<file path="src/rtl/life_engine.sv">
// Game-of-Life generation engine: row-serial next-state sweep into a shadow
// buffer, then a single-cycle commit so the read port only ever shows whole generations.
//
// state  | meaning
// IDLE   | accepts load/clear, waits for step or run
// SWEEP  | one shadow row per clock, r = 0 .. HEIGHT-1
// COMMIT | shadow -> grid, update still/extinct/gen_count
module life_engine #(
   parameter int WIDTH  = 8,
   parameter int HEIGHT = 8,
   parameter int GEN_W  = 16,
   localparam int ROW_AW = $clog2(HEIGHT)
) (
   input  logic              ph1,
   input  logic              reset,
   input  logic              load_valid,
   output logic              load_ready,
   input  logic [ROW_AW-1:0] load_addr,
   input  logic [WIDTH-1:0]  load_data,
   input  logic              clear,
   input  logic              step,
   input  logic              run,
   input  logic              wrap_mode,
   input  logic [ROW_AW-1:0] rd_addr,
   output logic [WIDTH-1:0]  rd_data,
   output logic              busy,
   output logic              gen_done,
   output logic              still,
   output logic              extinct,
   output logic [GEN_W-1:0]  gen_count
);

   localparam logic [1:0] S_IDLE   = 2'd0;
   localparam logic [1:0] S_SWEEP  = 2'd1;
   localparam logic [1:0] S_COMMIT = 2'd2;

   logic [1:0]        state;
   logic [ROW_AW-1:0] r;
   logic              wrap_q;
   logic              run_halted;
   logic [WIDTH-1:0]  grid   [HEIGHT];
   logic [WIDTH-1:0]  shadow [HEIGHT];

   logic [WIDTH-1:0]  row_up, row_mid, row_dn, row_next;
   logic [WIDTH-1:0]  nb [8];
   logic [3:0]        sum;
   logic              still_n, extinct_n;

   // Bit c of the result is the neighbour at column c-1 / c+1 of the source row.
   function automatic logic [WIDTH-1:0] west_of(input logic [WIDTH-1:0] row, input logic w);
      return {row[WIDTH-2:0], w & row[WIDTH-1]};
   endfunction

   function automatic logic [WIDTH-1:0] east_of(input logic [WIDTH-1:0] row, input logic w);
      return {w & row[0], row[WIDTH-1:1]};
   endfunction

   always_comb begin
      row_mid = grid[r];
      row_up  = '0;
      row_dn  = '0;
      if (r != '0)                       row_up = grid[r - ROW_AW'(1)];
      else if (wrap_q)                   row_up = grid[HEIGHT-1];
      if (r != ROW_AW'(HEIGHT-1))        row_dn = grid[r + ROW_AW'(1)];
      else if (wrap_q)                   row_dn = grid[0];

      nb[0] = west_of(row_up, wrap_q);
      nb[1] = row_up;
      nb[2] = east_of(row_up, wrap_q);
      nb[3] = west_of(row_mid, wrap_q);
      nb[4] = east_of(row_mid, wrap_q);
      nb[5] = west_of(row_dn, wrap_q);
      nb[6] = row_dn;
      nb[7] = east_of(row_dn, wrap_q);

      row_next = '0;
      sum      = '0;
      for (int c = 0; c < WIDTH; c++) begin
         sum = '0;
         for (int k = 0; k < 8; k++) sum = sum + {3'b000, nb[k][c]};
         row_next[c] = (sum == 4'd3) | (row_mid[c] & (sum == 4'd2));
      end
   end

   always_comb begin
      still_n   = 1'b1;
      extinct_n = 1'b1;
      for (int i = 0; i < HEIGHT; i++) begin
         if (shadow[i] != grid[i]) still_n   = 1'b0;
         if (shadow[i] != '0)      extinct_n = 1'b0;
      end
   end

   assign load_ready = (state == S_IDLE);
   assign busy       = (state != S_IDLE);
   assign rd_data    = (int'(rd_addr) < HEIGHT) ? grid[rd_addr] : '0;

   always_ff @(posedge ph1) begin
      gen_done <= 1'b0;
      if (reset) begin
         state      <= S_IDLE;
         r          <= '0;
         wrap_q     <= 1'b0;
         run_halted <= 1'b0;
         gen_count  <= '0;
         still      <= 1'b0;
         extinct    <= 1'b0;
         for (int i = 0; i < HEIGHT; i++) begin
            grid[i]   <= '0;
            shadow[i] <= '0;
         end
      end else begin
         // A run that auto-halted stays halted until run drops or the grid is reloaded.
         if (!run) run_halted <= 1'b0;
         case (state)
            S_IDLE: begin
               if (clear) begin
                  for (int i = 0; i < HEIGHT; i++) grid[i] <= '0;
                  gen_count  <= '0;
                  still      <= 1'b0;
                  extinct    <= 1'b0;
                  run_halted <= 1'b0;
               end else if (load_valid) begin
                  if (int'(load_addr) < HEIGHT) grid[load_addr] <= load_data;
                  gen_count  <= '0;
                  still      <= 1'b0;
                  extinct    <= 1'b0;
                  run_halted <= 1'b0;
               end else if (step || (run && !run_halted)) begin
                  wrap_q <= wrap_mode;
                  r      <= '0;
                  state  <= S_SWEEP;
               end
            end
            S_SWEEP: begin
               shadow[r] <= row_next;
               if (r == ROW_AW'(HEIGHT-1)) state <= S_COMMIT;
               else                        r     <= r + ROW_AW'(1);
            end
            S_COMMIT: begin
               for (int i = 0; i < HEIGHT; i++) grid[i] <= shadow[i];
               still     <= still_n;
               extinct   <= extinct_n;
               gen_count <= gen_count + GEN_W'(1);
               gen_done  <= 1'b1;
               if (run && !still_n && !extinct_n) begin
                  wrap_q <= wrap_mode;
                  r      <= '0;
                  state  <= S_SWEEP;
               end else begin
                  run_halted <= run;
                  state      <= S_IDLE;
               end
            end
            default: state <= S_IDLE;
         endcase
      end
   end

endmodule

</file>
<file path="config.mk">
export PLATFORM = asap7
export DESIGN_NAME = life_engine
export DESIGN_NICKNAME = d
export VERILOG_FILES = /design/src/rtl/life_engine.sv
export SDC_FILE = /design/constraint.sdc
export NUM_CORES = 1
export LEC_CHECK = 0
export ABC_CLOCK_PERIOD_IN_PS = 1790
export BUFFER_PORTS_ARGS = -buffer_cell BUFx4_ASAP7_75t_R
export CAP_MARGIN = 0
export CORE_ASPECT_RATIO = 1.2
export CORE_MARGIN = 1
export CORE_UTILIZATION = 60
export CORNER = TC
export DETAILED_ROUTE_END_ITERATION = 10
export GPL_TIMING_DRIVEN = 1
export PLACE_DENSITY = 0.8
export SYNTH_ARGS = -nofsm -noshare
export SYNTH_HDL_FRONTEND = slang
export SYNTH_SLANG_ARGS = --single-unit
</file>
<file path="constraint.sdc">
# times in ps, capacitances in fF
create_clock -name ph1 -period 1790 [get_ports ph1]
set_clock_uncertainty 20 [all_clocks]
set_input_delay 89.5 -clock ph1 [delete_from_list [all_inputs] [get_ports ph1]]
set_output_delay 89.5 -clock ph1 [all_outputs]
set_load 2 [all_outputs]
</file>
==> results.ini <==
[placement]
dp_hpwl_mm = 3.78
io_buffers = 49
gp_congestion = 0.708
place_area_um2 = 172
post-place-cells = 1579

[worst_setup_path]
required_ps = 1841
crit_fanout = 75
path_cells = BUFx3 -> INVx2 -> OA211x2 -> OR3x1 -> OA21x2 -> OAI21x1 -> FAx1 -> FAx1 -> INVx1 -> FAx1 -> FAx1 -> AND4x1 -> AND3x1 -> AO221x1 -> AO32x1
criticalPathCategory = register to register
critPathSlowestCell = BUFx3
cp-end-kind = register
path_buf_inv = 3
crit_top_cell = FAx1
arrival_ps = 939
crit_family = adder cells
cpPeakStageDelay_ps = 97
worstSetupStartpointType = register

[layout]
n_fill_cell = 1494
syn_to_final_growth_pct = 4.38
post_route_cells_drive_above_1_share_pct = 25.3
final_area_um2 = 177
n_antenna_cell = 0
fin_nets = 1515
stdcell_count = 1611

[clocking]
cts_tree = done
hold_buffers = 0
path_clk_slew_ps = 16
clkLatencyLatePin_ps = 87
post_cts_resized = 0
cts_root_buf = BUFx4
numClockSinks = 157
cts_setup_buffers = 0
clock_path_buffers = 2
numCtsBuffers = 17
htreeDepth = 4

[die]
dieArea_um2 = 355
die_h_um = 20.4
initial_core_util_pct = 61.3
core_area_um2 = 277
num_rows = 67
boundaryPins = 50
die_x_um = 17.4

[flow_run]
drv_cap = 0

[drt]
ant_nets = 0
drtIter0Drc = 659
via_per_inst = 8.88
wl_m4_um = 799
wl_per_cell_um = 3.09
routed-wl-m3_mm = 2.39
totalWireLength_mm = 4.98
drc = 0
dr.pass1.iters = 4
dr_total_vias = 14310
m2Wirelength_mm = 1.50

[logic_synthesis]
synth_top_area_cell = DFFHQNx1
synth_commonest_cells = 268 x INVx1, 157 x DFFHQNx1, 121 x OR3x1
synth_top_flop_cell = DFFHQNx1
synthArstFlopShare_pct = 0
ys_warn_count = 1
synth.top_cell.area_share_pct = 26.9
syn-num-nets = 1536
synth_area_um2 = 170
yosysMostFrequentCell = INVx1
yosysUniqueCellTypes = 45
syn_inst = 1485
postSynthAreaPerCell_um2 = 0.114
netlist_top_cells_area = DFFHQNx1 27%, INVx1 6.9%, OA211x2 6.9%
ys_seq_area_share_pct = 26.9
ys_seq_elements = 157

[sta]
worst_slew_margin_rel_pct = 16.5
worstMarginPinSlew_ps = 267
finalHoldViolations = 0
layout_worst_path_cycle_share_pct = 49.6
rsz0062_at_grt = false
drv_slew = 0
setup_tns_ps = 0
finalSetupViolCount = 0
max_freq_mhz = 1130
min_period_ps = 888

[power_and_ir_drop]
irDropWorstVdd_mv = 0.581
leakage_nw = 181
power_density_nw_per_um2 = 1530

[global_route]
grt_pass1_wl_mm = 7.13
first_global_vias = 12296
overflow = 0
grt_usage_pct = 16.6
grt_max_degree = 76

[worst_hold_path]
holdCritPathClass = primary input to register

[run_status]
outcome = completed

==> final timing paths <==
kind	startpoint	to	slack (ps)	cells past startpoint
max reg2reg	r[0]	shadow[5][7]	902	15
min	load_data[1]	grid[6][1]	26	2
min reg2reg	extinct	extinct	33	1
max	r[0]	shadow[5][7]	902	15
==> power by group <==
part	internal, mW	switching, mW
clock network	0.0571	0.0397
registers	0.106	0.00202
logic	0.0279	0.0395
total	0.191	0.0812
==> state kept, by name, summed over array words and instances, names as in the netlist, named ones only <==
| register | count |
|---|---|
| state | 2 |
| still | 1 |
| gen_count | 16 |
| grid | 64 |
| shadow | 64 |
| r | 3 |
| run_halted | 1 |
| wrap_q | 1 |
| extinct | 1 |
| gen_done | 1 |
==> cell type report <==
cell class / instances / area [um2] / area share, %
Clock inverter: 3 / 0.248 / 0.140
Clock buffer: 29 / 5.04 / 2.84
Timing Repair Buffer: 54 / 5.44 / 3.07
Inverter: 270 / 11.9 / 6.68
Multi-Input combinational cell: 964 / 105 / 59.2
Tap cell: 134 / 3.91 / 2.20
Sequential cell: 157 / 45.8 / 25.8
==> stage by stage <==
step	total power, mW	utilization, %	hold WS [ps]	setup WS [ps]
after global placement	0.176	62.0	32.8	928
after global routing	0.277	63.9	20.6	872
after detailed placement	0.177	62.0	32.7	916
after floorplan	0.169	-	31.0	1032
after CTS	0.271	63.9	21.4	917
final	0.272	63.9	26.0	902
==> cells by family (layout without fill, tap and decap cells) <==
family / Yosys count / count (layout) / synth area share, %
AOI/OAI and AO/OA: 400 / 400 / 26.8
and+or+nand+nor: 467 / 467 / 25.1
DFF: 157 / 157 / 26.9
adders and majority gates: 30 / 30 / 3.60
buffers and inverters: 364 / 356 / 11.2
xor gates and xnor gates: 67 / 67 / 6.32
==> cells in the final DEF, fill, tap and decap left out, types with 2 or more instances in the layout <==
cell and n:
AO221x1 66, OAI22x1 3, OR5x1 9, AND5x1 9
OR2x2 16, OR3x2 2, BUFx2 7, OA211x2 100
AO22x1 3, FAx1 30, BUFx3 5, BUFx4 50
INVx3 2, AOI211x1 4, AND4x1 18, OA21x2 47
BUFx10 19, AND2x2 38, DFFHQNx1 155, NOR2x1 33
OR3x1 121, INVx1 267, AOI221x1 2, DFFHQNx2 2
AOI21x1 15, XOR2x2 63, AO21x1 117, AO32x1 17
INVx2 3, OR4x1 19, NAND2x1 106, OAI21x1 21
AND3x1 88, XNOR2x2 4
==> layer usage <==
metal | part of all wire, % | GRT usage [%]
M2 | 30 | 36.3
M3 | 48 | 33.1
M4 | 16 | 5.32
M5 | 5.6 | 6.56
M6 | 0.18 | 0
M7 | 0 | 0
(Power assumes the default switching activity.)
